[src/rtl/seq_alu.sv]
// seq_alu: registered eight-operation ALU with an iterative shift-add multiply.
// It holds one operation at a time. A result stays on s and the flags until
// the consumer takes it.
//
// Handshake: a transfer happens on a rising edge where valid && ready are both
// high. The producer holds its valid signal and payload stable until that
// transfer. The block never accepts a new operation in the same cycle that it
// hands over a result.
//
// Ports:
//   clk        rising-edge clock
//   rst        synchronous active-high reset
//   in_valid   operand/op presented
//   in_ready   block can accept (IDLE only)
//   a, b       operands (WIDTH bits), sampled only at the accept edge
//   op         operation select (3 bits)
//   out_valid  result and flags valid (OUT state)
//   out_ready  consumer takes the result
//   s          result
//   eq         captured a == captured b
//   cary       carry (ADD) / borrow (SUB), otherwise 0
//   of         signed overflow (ADD/SUB), otherwise 0
//   zero       s == 0
//   busy       multiply in progress
module seq_alu #(
    parameter int WIDTH = 32,
    parameter int CNT_W = $clog2(WIDTH) + 1
) (
    input  logic             clk,
    input  logic             rst,
    input  logic             in_valid,
    output logic             in_ready,
    input  logic [WIDTH-1:0] a,
    input  logic [WIDTH-1:0] b,
    input  logic [2:0]       op,
    output logic             out_valid,
    input  logic             out_ready,
    output logic [WIDTH-1:0] s,
    output logic             eq,
    output logic             cary,
    output logic             of,
    output logic             zero,
    output logic             busy
);

    typedef enum logic [1:0] {
        S_IDLE = 2'd0,
        S_MUL  = 2'd1,
        S_OUT  = 2'd2
    } state_t;

    localparam logic [2:0] OP_MUL = 3'b110;

    state_t state;
    state_t state_next;

    logic             accept;
    logic [WIDTH-1:0] mcand;
    logic [WIDTH-1:0] mplier;
    logic [WIDTH-1:0] acc;
    logic [CNT_W-1:0] cnt;
    logic             eq_pend;
    logic             last_iter;
    logic [WIDTH-1:0] acc_step;

    logic [WIDTH:0]   add_full;
    logic [WIDTH:0]   sub_full;
    logic [WIDTH-1:0] res;
    logic             res_cary;
    logic             res_of;

    assign accept    = in_valid && in_ready;
    assign last_iter = (cnt == CNT_W'(WIDTH - 1));
    // The multiply step is shared by the accumulator update and the final load.
    // This lets the last iteration go straight into s without an extra cycle.
    assign acc_step  = mplier[0] ? (acc + mcand) : acc;

    assign add_full  = {1'b0, a} + {1'b0, b};
    assign sub_full  = {1'b0, a} - {1'b0, b};

    // Single-cycle operations
    always_comb begin
        res      = '0;
        res_cary = 1'b0;
        res_of   = 1'b0;
        case (op)
            3'b000: res = a & b;
            3'b001: res = a | b;
            3'b010: res = a ^ b;
            3'b011: begin
                res      = add_full[WIDTH-1:0];
                res_cary = add_full[WIDTH];
                res_of   = (a[WIDTH-1] == b[WIDTH-1]) && (add_full[WIDTH-1] != a[WIDTH-1]);
            end
            3'b100: begin
                res      = sub_full[WIDTH-1:0];
                // The top bit of the extended difference is the unsigned borrow.
                res_cary = sub_full[WIDTH];
                res_of   = (a[WIDTH-1] != b[WIDTH-1]) && (sub_full[WIDTH-1] != a[WIDTH-1]);
            end
            3'b101: res = {{(WIDTH-1){1'b0}}, ($signed(a) < $signed(b))};
            3'b111: res = ~(a | b);
            default: res = '0;
        endcase
    end

    // FSM: state register
    always_ff @(posedge clk) begin
        if (rst) begin
            state <= S_IDLE;
        end else begin
            state <= state_next;
        end
    end

    // FSM: next state
    always_comb begin
        state_next = state;
        case (state)
            S_IDLE: begin
                if (accept) begin
                    state_next = (op == OP_MUL) ? S_MUL : S_OUT;
                end
            end
            S_MUL: begin
                if (last_iter) begin
                    state_next = S_OUT;
                end
            end
            S_OUT: begin
                if (out_ready) begin
                    state_next = S_IDLE;
                end
            end
            default: state_next = S_IDLE;
        endcase
    end

    // FSM: outputs, decoded from the state register only
    always_comb begin
        in_ready  = (state == S_IDLE);
        busy      = (state == S_MUL);
        out_valid = (state == S_OUT);
    end

    // Datapath: result, flags and multiply registers
    always_ff @(posedge clk) begin
        if (rst) begin
            s       <= '0;
            eq      <= 1'b0;
            cary    <= 1'b0;
            of      <= 1'b0;
            zero    <= 1'b0;
            mcand   <= '0;
            mplier  <= '0;
            acc     <= '0;
            cnt     <= '0;
            eq_pend <= 1'b0;
        end else begin
            case (state)
                S_IDLE: begin
                    if (accept) begin
                        if (op == OP_MUL) begin
                            mcand   <= a;
                            mplier  <= b;
                            acc     <= '0;
                            cnt     <= '0;
                            // The operands get shifted away during the multiply,
                            // so remember eq now.
                            eq_pend <= (a == b);
                        end else begin
                            s    <= res;
                            eq   <= (a == b);
                            cary <= res_cary;
                            of   <= res_of;
                            zero <= (res == '0);
                        end
                    end
                end
                S_MUL: begin
                    acc    <= acc_step;
                    mcand  <= mcand << 1;
                    mplier <= mplier >> 1;
                    cnt    <= cnt + CNT_W'(1);
                    if (last_iter) begin
                        s    <= acc_step;
                        eq   <= eq_pend;
                        cary <= 1'b0;
                        of   <= 1'b0;
                        zero <= (acc_step == '0);
                    end
                end
                default: ;
            endcase
        end
    end

endmodule

[config.mk]
export PLATFORM = ihp-sg13g2
export DESIGN_NAME = seq_alu
export DESIGN_NICKNAME = d
export VERILOG_FILES = /design/src/rtl/seq_alu.sv
export SDC_FILE = /design/constraint.sdc
export NUM_CORES = 1
export LEC_CHECK = 0
export BUFFER_PORTS_ARGS = -buffer_cell sg13g2_buf_2
export CAP_MARGIN = 25
export CORE_MARGIN = 22
export CORE_UTILIZATION = 45
export DETAILED_ROUTE_END_ITERATION = 10
export PLACE_DENSITY = 0.61
export REMOVE_ABC_BUFFERS = 1
export SLEW_MARGIN = 20
export SYNTH_ARGS = -nofsm -noshare
export SYNTH_HDL_FRONTEND = slang
export SYNTH_SLANG_ARGS = --single-unit
export TNS_END_PERCENT = 5
[constraint.sdc]
create_clock -name clk -period 4.7 [get_ports clk]
set_input_delay 0 -clock clk [delete_from_list [all_inputs] [get_ports clk]]
set_output_delay 0 -clock clk [all_outputs]
set_load 0.05 [all_outputs]
Yosys cells after proc, flatten, opt, wreduce, memory -nomap -nowiden
Index checks and enable logic that the tools add are counted.
{"block": "totals", "regBits": 141, "inputBits": 71, "out_inout_bits": 39}
{"block": "classes", "add_sub_neg": 4, "order_cmp": 1, "n_eq_ne": 20, "muxes": 40, "bitwise_logic": 4, "reduce_logical": 12}
{"operator": "$mux 32", "n": 10}
{"operator": "$pmux 32 s2", "n": 4}
{"operator": "$pmux 32 s7", "n": 1}
{"operator": "$logic_not 32->1", "n": 2}
{"operator": "$add 32x32->33", "n": 1}
{"operator": "$sub 32x32->33", "n": 1}
{"operator": "$add 32x32->32", "n": 1}
{"operator": "$and 32x32->32", "n": 1}
{"operator": "$eq 32x32->1", "n": 1}
{"operator": "$lt 32x32->1", "n": 1}
{"operator": "$not 32->32", "n": 1}
{"operator": "$or 32x32->32", "n": 1}
{"operator": "$xor 32x32->32", "n": 1}
{"operator": "$eq 3x3->1 const B", "n": 4}
{"operator": "$mux 6", "n": 2}
{"operator": "$pmux 1 s2", "n": 6}
{"operator": "$pmux 6 s2", "n": 1}
{"operator": "$mux 1", "n": 11}
{"operator": "$reduce_and 3->1", "n": 3}
{"operator": "$mux 2", "n": 4}
{"operator": "$ne 2x1->1 const B", "n": 4}
{"operator": "$add 6x1->6 const B", "n": 1}
{"operator": "$eq 3x2->1 const B", "n": 2}
{"operator": "$eq 6x5->1 const B", "n": 1}
{"operator": "other kinds (12)", "n": 16}

Logic depth before layout (Yosys ltp)
Gate-level depths: netlist (run 1).
{"block": "depth", "ltp_word": 7, "depth_mapped": 23, "mapped_depth_nobuf": 16}

Least setup slack after synthesis (run 1)
Ideal clock, no wire load.
{"block": "synth_timing", "path_type": "reg2reg", "startpoint": "register mcand[5]", "endpoint": "register zero", "t_arrival_ps": 2418, "required_time_ps": 4581, "slack_ps": 2163, "path_stages_with_launch": 23, "n_path_buf": 6, "cell_sequence": "dfrbpq_1 -> buf_8 -> or2_1 -> buf_4 -> and4_1 -> buf_4 -> a221oi_1 -> nor2_1 -> nor3_2 -> o21ai_1 -> buf_4 -> a221oi_1 -> or3_2 -> a22oi_1 -> or3_1 -> buf_4 -> xnor2_1 -> or3_1 -> buf_1 -> nand4_1 -> nor4_2 -> nand4_1 -> nand2b_2"}
{"block": "synth_via", "elab_chain_cells": 5}
{"element": "from (decl)", "line": "58", "rtl": "logic [WIDTH-1:0] mcand;"}
{"element": "from (signal assigned)", "line": "182", "rtl": "mcand <= mcand << 1;"}
{"element": "$add 32x32->32", "line": "76", "rtl": "assign acc_step = mplier[0] ? (acc + mcand) : acc;"}
{"element": "$mux 32", "line": "76"}
{"element": "$logic_not 32->1", "line": "190", "rtl": "zero <= (acc_step == '0);"}
{"element": "$mux 1", "line": "185", "rtl": "if (last_iter) begin"}
{"element": "$pmux 1 s2", "line": "160", "rtl": "case (state)"}
{"element": "to (signal assigned)", "line": "176", "rtl": "zero <= (res == '0);"}
{"element": "to (signal assigned)", "line": "190"}
{"element": "to (decl)", "line": "42", "rtl": "output logic zero,"}
No other way between the ends. The select of a mux whose other input is x is not followed.
A chain may end at the register's enable or synchronous reset.

Final worst setup path (run 1)
{"block": "layout_timing", "startpoint": "input b[0]", "endpoint": "register zero"}
{"block": "layout_via", "elab_chain_cells": 7}
{"element": "from (decl)", "line": "34", "rtl": "input logic [WIDTH-1:0] b,"}
{"element": "branches (longest 2 deep; another with $sub 32x32->33)"}
{"element": "$pmux 32 s7 (*)", "line": "86", "rtl": "case (op)"}
{"element": "$logic_not 32->1 (*)", "line": "176"}
{"element": "$mux 1 (*)", "line": "163", "rtl": "if (op == OP_MUL) begin"}
{"element": "$mux 1 (*)", "line": "162", "rtl": "if (accept) begin"}
{"element": "$pmux 1 s2 (*)", "line": "160"}
Every way passes the cells marked *. The select of a mux whose other input is x is not followed.

==> run metrics, run 1 <==
Sinks on Clock Net 141; pin count of the biggest net entering global routing 17; PD cells 130 nW/µm²; Post-DRT Antenna Nets 0; # nets final 2647; clock-pin slew on the worst setup and hold paths 0.03 ns; Tmin final 3.30 ns; worst slew pin tran 0.662 ns; Setup Skew 0.0198 ns; area leader, netlist dfrbpq_1; CTS buffer count 49; Syn-to-layout area delta 11.3%; Via-to-Cell Ratio roughly 6.4; Syn. warnings 1; antenna cells 0; CTS resizes 0; failing checks fanout limit; filler cell count in the final layout 3696; Die Span X 289 µm; Metal2 wire length about 35 mm; Final Hold Vio Count 0; Metal4 wire length a little under 5 mm; total core area 59200 µm²; Avg Cell Area, Syn about 12 µm²; pre-CTS setup slack around 1.5 ns; synth unique cells 39; fraction of layout cells with a size suffix above 1 6.76%; Sw Share 24.8%; sequential share of power between 40 and 50%; Post-Route WL 73.6 mm; CP required 4.96 ns; gpl congestion around 0.55; Worst Path Arrival 3.56 ns; Die ar. 83600 µm²; post-DP HPWL 60.1 mm; number of global-route vias before repair 16200; max-fanout violation count 1; Initial Util 45.7%; flops & latches, synth ~140; Well Taps 0; final setup vio count 0; P_sw 0.000971 W; LEAKAGE around 1900 nW; first-pass GRT wire length 111 mm; top cells by area, synth dfrbpq_1 (26%), a21oi_1 (9.7%), nand2_1 (9.1%); root buffer cell buf_8; die height between 200 and 300 µm; Power Internal between 0.002 and 0.003 W; wire per inst 28.5 µm; DR DRC count 0; CTS Buffer Depth 3; initial drt markers between 1000 and 1500; crit-path max FO 8; final worst slack around 1.4 ns; CTS tree done; Metal3 WL post-DR between 30 and 40 mm; fin util 50.8%; final slew viol count 0; Post-Synthesis Cell Area 27000 µm²; TritonRoute pass-1 iters 5; Seq/Total Area, Yosys 25.5%; Hold Path Class in2reg; clock share of power 38.4%; max-capacitance violation count 0; H-tree depth 5; post-CTS setup buffers 0; gr usage total 11.3%; IO Port Bufs between 100 and 150; share of the synthesized area in the top cell type 25.5%; crit share post-route 70.1%; slew margin rel. 73.6%; total grt overflow 0; RSZ-0062 raised after global routing false; FP Rows 64; I/O pin count 110; Worst Setup Start Kind input port; f_max 303 MHz; Combinational Power Share 17.9%; initial antenna violation count 0; top sig layer Metal5; CP Capture Type flop; peak supply drop 3230 µV; Crit Path Class in2reg; Vias ~17000; worst-skew pair later-pin latency 0.39 ns; outcome finished, violations left; Post-CTS Hold Fix Bufs between 40 and 50; Cells after Synth 2346
layout make-up:
class,count,area [µm²],area share (%)
repair buffers,341,3050,10.1
clock buffers,49,1500,5.00
tie cells,141,1020,3.40
inverters,76,417,1.39
clock inverters,13,70.8,0.235
multi-input cells,1826,17100,56.9
flip-flops and latches,141,6910,23.0
flip-flops by register name (all words and copies together), names as in the netlist:
signal   count
cary         1
state        2
mcand       32
mplier      32
cnt          6
eq_pend      1
acc         32
of           1
s           32
eq           1
zero         1
placed cells by master (no fill, tap or decap), types with 37 or more instances in the layout:
cell type / Yosys / routed
xnor2_1: 61 / 61
nand3_1: 49 / 49
a21oi_1: 290 / 290
inv_1: 74 / 87
xor2_1: 42 / 42
a221oi_1: 56 / 56
dlygate4sd3_1: 0 / 42
nand2_1: 339 / 339
a22oi_1: 67 / 67
o21ai_1: 205 / 205
nor3_1: 77 / 77
buf_1: 224 / 190
or2_1: 38 / 38
and2_1: 51 / 51
nor2_1: 297 / 297
buf_2: 42 / 109
nand2b_1: 37 / 37
dfrbpq_1: 141 / 141
tiehi: 1 / 141
critical path: stages:
cell           delay (ns)
dlygate4sd3_1        0.35
buf_2                0.07
buf_1                0.14
nand3_1              0.13
a221oi_1             0.31
o21ai_1              0.20
a21o_1               0.20
a221oi_1             0.54
nor2_2               0.16
o21ai_1              0.18
a21oi_2              0.10
mux2_1               0.14
a221oi_1             0.20
and4_1               0.21
nand4_1              0.15
nor4_2               0.15
nand4_1              0.15
a21oi_1              0.09
nand2b_2             0.09
cell families (layout without fill, tap and decap cells):
| group | after synthesis | after routing | share of synthesized area, % |
|---|---|---|---|
| AO/OA/AOI/OAI | 654 | 654 | 24.0 |
| buffers and inverters | 378 | 479 | 11.1 |
| other | 1 | 141 | 0.0268 |
| AND/OR/NAND/NOR | 1053 | 1053 | 32.7 |
| flip-flops | 141 | 141 | 25.5 |
| XOR/XNOR | 103 | 103 | 5.53 |
| multiplexers | 16 | 16 | 1.07 |
synth_stat cells:
library cell,number
nor2b_1,35
nand2b_1,37
a21o_1,35
and4_1,5
inv_2,2
inv_1,74
nor3_1,77
o21ai_1,205
nand2b_2,1
xnor2_1,61
and2_1,51
nand3b_1,16
nand2_2,1
nor4_1,23
nand2_1,339
nor4_2,5
a21oi_1,290
and3_1,17
or4_1,9
or2_1,38
a22oi_1,67
nor2_1,297
tiehi,1
a21oi_2,1
nor3_2,1
nor2_2,4
mux2_1,16
buf_8,7
nand4_1,34
buf_2,42
buf_4,29
nor2b_2,1
buf_1,224
or3_2,1
a221oi_1,56
nand3_1,49
xor2_1,42
dfrbpq_1,141
or3_1,12
per-stage QoR:
step	instance area [µm²]	total power, W	hold slack (ns)	cells	setup TNS (ns)
global route	30100	0.00405	0.0412	2587	0
CTS	30100	0.00391	0.00218	2587	0
global placement	27800	0.00238	0.260	2483	0
finish	30100	0.00391	0.0539	2587	0
detailed placement	27800	0.00239	0.261	2483	0
floorplan	25500	0.00212	0.0527	2184	-9.66
final timing paths:
kind	start	to	slack [ns]	cells past startpoint
hold reg to reg	s[28]$_SDFFE_PP0P_	s[28]$_SDFFE_PP0P_	0.30	2
hold / removal	b[22]	mplier[22]$_SDFFE_PP0P_	0.05	6
setup reg to reg	acc[10]$_SDFFE_PP0P_	zero$_SDFFE_PP0P_	1.64	16
setup / recovery	b[0]	zero$_SDFFE_PP0P_	1.40	19
layer usage:
layer   global-route usage, %  up-vias
Metal4                   1.06       20
Metal3                   18.8      669
Metal1                      -     8374
Metal5                 0.0244        -
Metal2                   26.3     7536
power groups by stage:
stage,logic (W),clock network (W),registers (W)
after global routing,0.000767,0.00158,0.00171
after global placement,0.000660,0,0.00172
after floorplan,0.000371,0,0.00175
after detailed placement,0.000667,0,0.00172
after CTS,0.000690,0.00152,0.00171
final,0.000701,0.00150,0.00171
(Power assumes the default switching activity.)
==> run 2: changes to the inputs <==
--- a/config.mk
+++ b/config.mk
@@ -5,12 +5,13 @@
 export SDC_FILE = /design/constraint.sdc
 export NUM_CORES = 1
 export LEC_CHECK = 0
+export ABC_AREA = 1
 export BUFFER_PORTS_ARGS = -buffer_cell sg13g2_buf_2
 export CAP_MARGIN = 25
 export CORE_MARGIN = 22
 export CORE_UTILIZATION = 45
 export DETAILED_ROUTE_END_ITERATION = 10
-export PLACE_DENSITY = 0.61
+export PLACE_DENSITY = 0.62
 export REMOVE_ABC_BUFFERS = 1
 export SLEW_MARGIN = 20
 export SYNTH_ARGS = -nofsm -noshare
==> constraint.sdc (replaced) <==
create_clock -name clk -period 3.4 [get_ports clk]
set_input_delay 0 -clock clk [delete_from_list [all_inputs] [get_ports clk]]
set_output_delay 0 -clock clk [all_outputs]
set_load 0.05 [all_outputs]
==> run 2 against run 1 <==
Against the previous run:
- the run still ends with fanout limit unresolved
- register-to-register slack got worse by 1.4 ns
- via count decreased by 17%
- clock power up 38%
- worst hold slack worse by 0.0022 ns
- first-iteration DRC count fell by 43%
- global-route usage fell by 1.1 points
- critical path depth rose by 16
- synthesized area down 15%
- combinational power up 34%
- sequential power rose by 43%
- largest cell class unchanged
==> run metrics, run 2 <==
Die Span X 270 µm (-6.7%); synth unique cells 35 (-10%); CP Capture Type flop; Final Hold Vio Count 0 (unchanged); Post-Synthesis Cell Area 22900 µm² (-15%); Sinks on Clock Net 141 (unchanged); antenna cells 0 (unchanged); PD cells 199 nW/µm² (+53%); Vias 13800 (-17%); Via-to-Cell Ratio 5.75 (-10%); # nets final 2465 (-6.9%); Final Cell Area 27400 µm² (-9.0%); largest family of logic cells by synthesized area simple AND/OR/NAND/NOR gates; H-tree depth 5 (unchanged); commonest cells in the netlist nand2_1 (360), a21oi_1 (313), nor2_1 (240), inv_1 (201), o21ai_1 (154); post-DP HPWL 45.8 mm (-24%); first-pass GRT wire length 88.2 mm (-21%); Initial Util 45.6% (about the same); TritonRoute pass-1 iters 5 (unchanged); f_max around 310 MHz; Setup Skew 0.0290 ns (+0.00922 ns); failing checks fanout limit; Die ar. 72700 µm² (-13%); crit share post-route 94.9%; simple logic cell fraction of the synthesized area 34.4% (+1.7 points); wire per inst 23.8 µm (-16%); filler cell count in the final layout 3094 (-16%); area leader, netlist dfrbpq_1; Well Taps 0 (unchanged); final setup vio count 0 (unchanged); commonest non-fill, non-tap cells in the layout nand2_1 (353), a21oi_1 (313), nor2_1 (235), inv_1 (213), o21ai_1 (154); Cells after Synth 2000 (-15%); compound-gate portion of the synthesized area 21.7% (-2.3 points); share of the synthesized area in the top cell type 30.1% (+4.6 points); worst-skew pair later-pin latency 0.39 ns (about the same); Post-DRT Antenna Nets 0 (unchanged); crit-path max cell delay 0.36 ns (-0.18 ns); LEAKAGE 1540 nW (-20%); total grt overflow 0 (unchanged); Worst Path Arrival 3.49 ns (-0.07 ns); CP max-delay cell dlygate4sd3_1; most frequent cell after synthesis nand2_1; commonest non-fill, non-tap cell in the layout nand2_1; max-fanout violation count 1 (unchanged); die height 270 µm (-6.7%); Syn. warnings 1 (unchanged); gr usage total 10.3% (-1.1 points); Hold Path Class in2reg; Post-DP Area 24500 µm² (-12%); FP Rows 59 (-7.8%); CTS tree done; Avg Cell Area, Syn 11.5 µm² (-0.58%); Crit Path Class in2reg; final slew viol count 0 (unchanged); gpl congestion 0.522 (-5.1%); number of global-route vias before repair 13500 (-17%); worst slew pin tran 0.669 ns (+0.00675 ns); flops & latches, synth 141 (unchanged); xor-xnor portion of the synthesized cell area 2.22% (-3.3 points); Post-Route WL 57.4 mm (-22%); slew margin rel. 73.3% (-0.27 points); Tmin final 3.23 ns; max-capacitance violation count 0 (unchanged); top cells by area, synth dfrbpq_1 (30%), a21oi_1 (12%), nand2_1 (11%); crit-path max FO 6 (-2); outcome finished, violations left; pin count of the biggest net entering global routing 17 (unchanged); mux share of post-synthesis cell area 0.158% (-0.92 points); cell repeated most along the worst path nand2_2; initial antenna violation count 0 (unchanged); Seq/Total Area, Yosys 30.1% (+4.6 points); fraction of layout cells with a size suffix above 1 13.1% (+6.3 points); dominant synthesized flop cell dfrbpq_1; clock-pin slew on the worst setup and hold paths 0.03 ns (about the same); total core area 50200 µm² (-15%); IO Port Bufs 109 (unchanged); post-route insts no fill 2405 (-7.0%); CTS Buffer Depth 3 (unchanged); Placed Cells incl. Taps 2257 (-9.1%); initial drt markers 623 (-43%); setup_tns 0 ns (unchanged); DR DRC count 0 (unchanged); Worst Setup Start Kind input port; CTS buffer count 49 (unchanged); Syn-to-layout area delta 19.5%; I/O pin count 110 (unchanged); peak supply drop 11000 µV (+240%); root buffer cell buf_8; CP required 3.66 ns (-1.30 ns)
[run 2: cell families (layout without fill, tap and decap cells)]
group | after synthesis | in the layout
xor gates and xnor gates | 35 | 35
other | 1 | 141
and+or+nand+nor | 958 | 958
DFF | 141 | 141
AOI/OAI and AO/OA | 525 | 525
muxes | 2 | 2
buffers and inverters | 338 | 603
[run 2: power by group]
group / total [W] / internal (W) / switching, W
sequential: 0.00244 / 0.00239 / 0.0000477
combinational: 0.000941 / 0.000330 / 0.000611
clock: 0.00207 / 0.00141 / 0.000661
total: 0.00545 / 0.00413 / 0.00132
[run 2: per-layer routing]
layer   wire, µm  GRT usage (%)  vias up
Metal5         0              0        -
Metal4      1690          0.107        0
Metal3     25600           16.7      303
Metal2     30100           25.1     6273
Metal1         -              -     7258
[run 2: what timing repair did]
action	in CTS	in global routing
endpoints found under the setup margin	0	7
hold endpoints to repair	70	2
setup buffers	0	18
hold buffers	68	1
resized for setup	0	20
[run 2: cell type report]
cell class | count | area [µm²] | area share, %
Clock buffer | 49 | 1500 | 5.49
Inverter | 220 | 1240 | 4.53
Timing Repair Buffer | 321 | 3160 | 11.5
Tie cell | 141 | 1020 | 3.74
Multi-Input combinational cell | 1520 | 13500 | 49.2
Sequential cell | 141 | 6910 | 25.2
Clock inverter | 13 | 70.8 | 0.258
[run 2: metrics by stage]
| step | total power (W) | setup WS, ns | util, % | hold slack, ns |
|---|---|---|---|---|
| floorplan | 0.00304 | -1.91 | - | 0.0527 |
| global placement | 0.00332 | 0.124 | 48.8 | 0.208 |
| detailed placement | 0.00333 | 0.104 | 48.8 | 0.220 |
| CTS | 0.00545 | 0.103 | 54.1 | 0.00546 |
| global route | 0.00566 | -0.0275 | 54.6 | 0.00550 |
| finish | 0.00545 | 0.173 | 54.6 | 0.0517 |
[run 2: worst paths after layout]
kind / from / end / slack (ns) / cells past startpoint
max: b[1] / s[31]$_SDFFE_PP0P_ / 0.17 / 35
min: op[2] / s[0]$_SDFFE_PP0P_ / 0.05 / 7
max reg2reg: acc[0]$_SDFFE_PP0P_ / zero$_SDFFE_PP0P_ / 0.25 / 33
min reg2reg: cnt[1]$_SDFFE_PP0P_ / cnt[1]$_SDFFE_PP0P_ / 0.29 / 2
[run 2: critical path, delay by kind of cell]
kind / cells / cell delay [ns]
AOI/OAI and AO/OA: 7 / 1.02
xor gates and xnor gates: 2 / 0.27
buffers and inverters: 2 / 0.49
and+or+nand+nor: 24 / 1.72
==> run 3: changes to the inputs <==
--- a/config.mk
+++ b/config.mk
@@ -10,6 +10,7 @@
 export CAP_MARGIN = 25
 export CORE_MARGIN = 22
 export CORE_UTILIZATION = 45
+export CTS_BUF_LIST = sg13g2_buf_8
 export DETAILED_ROUTE_END_ITERATION = 10
 export PLACE_DENSITY = 0.62
 export REMOVE_ABC_BUFFERS = 1
==> run 3 against run 2 <==
Against the previous run:
- total power down 7.5%
- largest power group unchanged
- highest routed layer is now Metal5
- critical endpoint unchanged
- first-iteration DRC count up 6.1%
- the flow still finishes with violations (fanout limit)
- core utilization is 1.0 points lower
==> run metrics, run 3 (synthesis gave the netlist of run 2 again) <==
H-tree depth 5 (unchanged); R2R depth 36 (+9.1%); Crit Path Class in2reg; worst-skew pair later-pin latency 0.31 ns (-0.08 ns); fin util 53.5% (-1.0 points); gpl congestion 0.522 (unchanged); total grt overflow 0 (unchanged); setup_tns 0 ns (unchanged); Worst path top cell family by delay simple AND/OR/NAND/NOR gates; FF-to-FF setup slack 0.29 ns (+0.04 ns); Setup Skew 0.00995 ns (-0.0191 ns); Post-Route WL 57.0 mm (-0.65%); LEAKAGE 1550 nW (+1.0%); filler cell count in the final layout 3133 (+1.3%); Worst Setup Start Kind input port; Die Span X 270 µm (unchanged); cell repeated most along the worst path nand2_2; CP Buf/Inv Count 3 (+1); fraction of layout cells with a size suffix above 1 13.5% (+0.41 points); CTS tree done; Pwr Total 0.00504 W (-7.5%); CP Capture Type flop; Metal4 wire length 2.21 mm (+31%); hold-critical path depth 5 (-2); IO Port Bufs 109 (unchanged); Die ar. 72700 µm² (unchanged); crit-path max cell delay 0.37 ns (about the same); final setup vio count 0 (unchanged); pin count of the biggest net entering global routing 17 (unchanged); Via-to-Cell Ratio 5.72 (-0.64%); max-fanout violation count 1 (unchanged); Metal2 wire length 29.2 mm (-3.0%); DR DRC count 0 (unchanged); root buffer cell buf_8; Well Taps 0 (unchanged); Vias 13700 (-0.93%); CP required 3.58 ns (-0.08 ns); die height 270 µm (unchanged); initial antenna violation count 0 (unchanged); crit share post-route 93.9% (-0.99 points); Syn-to-layout area delta 17.2%; post-DP HPWL 45.8 mm (unchanged); hold_ws 0.0251 ns (-0.0266 ns); slew margin rel. 72.0% (-1.3 points); max-capacitance violation count 0 (unchanged); number of global-route vias before repair 13400 (-0.75%); CP max-delay cell dlygate4sd3_1; Worst R2R Start acc[0]$_SDFFE_PP0P_; CTS Buffer Depth 3 (unchanged); CTS buffer count 49 (unchanged); antenna cells 0 (unchanged); clock share of power 33.1% (-4.9 points); worst slew pin tran 0.701 ns (+0.0323 ns); wire per inst 23.8 µm (-0.36%); RR Endpoint zero$_SDFFE_PP0P_; Initial Util 45.6% (unchanged); P_sw 0.00126 W (-4.6%); Sinks on Clock Net 141 (unchanged); total core area 50200 µm² (unchanged); Power Internal 0.00378 W (-8.4%); Hold Path Class in2reg; crit-path max FO 6 (unchanged); gr usage total 10.2% (-0.088 points); final worst slack 0.206 ns (+0.0338 ns); FP Rows 59 (unchanged); TritonRoute pass-1 iters 5 (unchanged); # nets final 2458 (-0.28%); commonest non-fill, non-tap cells in the layout nand2_1 (350), a21oi_1 (311), nor2_1 (233), inv_1 (214), o21ai_1 (154); failing checks fanout limit; initial drt markers 661 (+6.1%); f_max 313 MHz (+1.1%); peak supply drop 8990 µV (-19%); PD cells 188 nW/µm² (-5.7%); sequential share of power 48.3% (+3.6 points); Hold Crit Start b[21]; commonest non-fill, non-tap cell in the layout nand2_1; pre-CTS setup slack 0.104 ns (unchanged); Sw Share 25.0% (+0.76 points); Endpoint, Worst Hold mplier[21]$_SDFFE_PP0P_; clock-pin slew on the worst setup and hold paths 0.03 ns (about the same); Final Hold Vio Count 0 (unchanged); outcome finished, violations left; Tmin final 3.19 ns (-0.0338 ns); Metal3 WL post-DR 25.6 mm (about the same); Post-DRT Antenna Nets 0 (unchanged); final slew viol count 0 (unchanged); RSZ-0062 raised after global routing true; I/O pin count 110 (unchanged); first-pass GRT wire length 87.5 mm (-0.87%); Combinational Power Share 18.5% (+1.2 points); Worst Path Arrival 3.37 ns (-0.12 ns)
[run 3: cell types whose count changed in the layout (fill, tap and decap cells not counted), moves of 3 or more]
cell,delta
dlygate4sd3_1,-18
buf_16,-16
buf_8,+16
buf_1,+10
nand2_1,-3
nand2_2,+3
[run 3: worst max path at each step]
stage	from	end	slack, ns	cells past startpoint
after floorplan	state[0]$_SDFFE_PP0P_	s[15]$_SDFFE_PP0P_	-1.91	8
after global placement	b[2]	zero$_SDFFE_PP0P_	0.12	40
after detailed placement	b[2]	zero$_SDFFE_PP0P_	0.10	40
after CTS	a[2]	zero$_SDFFE_PP0P_	0.04	41
after global routing	mcand[1]$_SDFFE_PP0P_	zero$_SDFFE_PP0P_	-0.05	36
final	b[1]	s[31]$_SDFFE_PP0P_	0.21	36
[run 3: worst register-to-register path, delay by kind of cell (launching register included)]
| kind | cells | stage delay, ns |
|---|---|---|
| buffers and inverters | 1 | 0.10 |
| AO/OA/AOI/OAI | 3 | 0.26 |
| flip-flops | 1 | 0.19 |
| AND/OR/NAND/NOR | 32 | 2.44 |
[run 3: layout make-up]
cell class / count / area, µm² / area share [%]
multi-input cells: 1520 / 13500 / 50.3
repair buffers: 314 / 2950 / 11.0
tie cells: 141 / 1020 / 3.81
flip-flops and latches: 141 / 6920 / 25.7
clock inverters: 13 / 70.8 / 0.263
inverters: 220 / 1240 / 4.61
clock buffers: 49 / 1160 / 4.30
[run 3: what timing repair did]
action / 4_1_cts / 5_1_grt
hold buffers: 51 / 0
endpoints found under the setup margin: 0 / 9
gates resized for setup: 0 / 29
endpoints found under the hold margin: 53 / 0
setup buffers: 0 / 29
[run 3: metal layers]
layer,up-vias,track usage [%],part of all wire (%)
Metal5,-,0,0.014
Metal4,2,0.340,3.9
Metal3,326,16.7,45
Metal2,6131,24.5,51
Metal1,7246,-,-
[run 3: per-stage QoR]
stage          cell area [µm²]  cells
2_1_floorplan            22600   2022
3_3_place_gp             24500   2257
3_5_place_dp             24500   2257
4_1_cts                  26500   2370
5_1_grt                  26900   2398
6_report                 26900   2398
[run 3: power by group through the flow]
stage | sequential, W | combinational (W) | clock, W
floorplan | 0.00251 | 0.000533 | 0
global placement | 0.00245 | 0.000865 | 0
detailed placement | 0.00246 | 0.000875 | 0
CTS | 0.00244 | 0.000915 | 0.00169
global route | 0.00245 | 0.00104 | 0.00176
finish | 0.00244 | 0.000935 | 0.00167
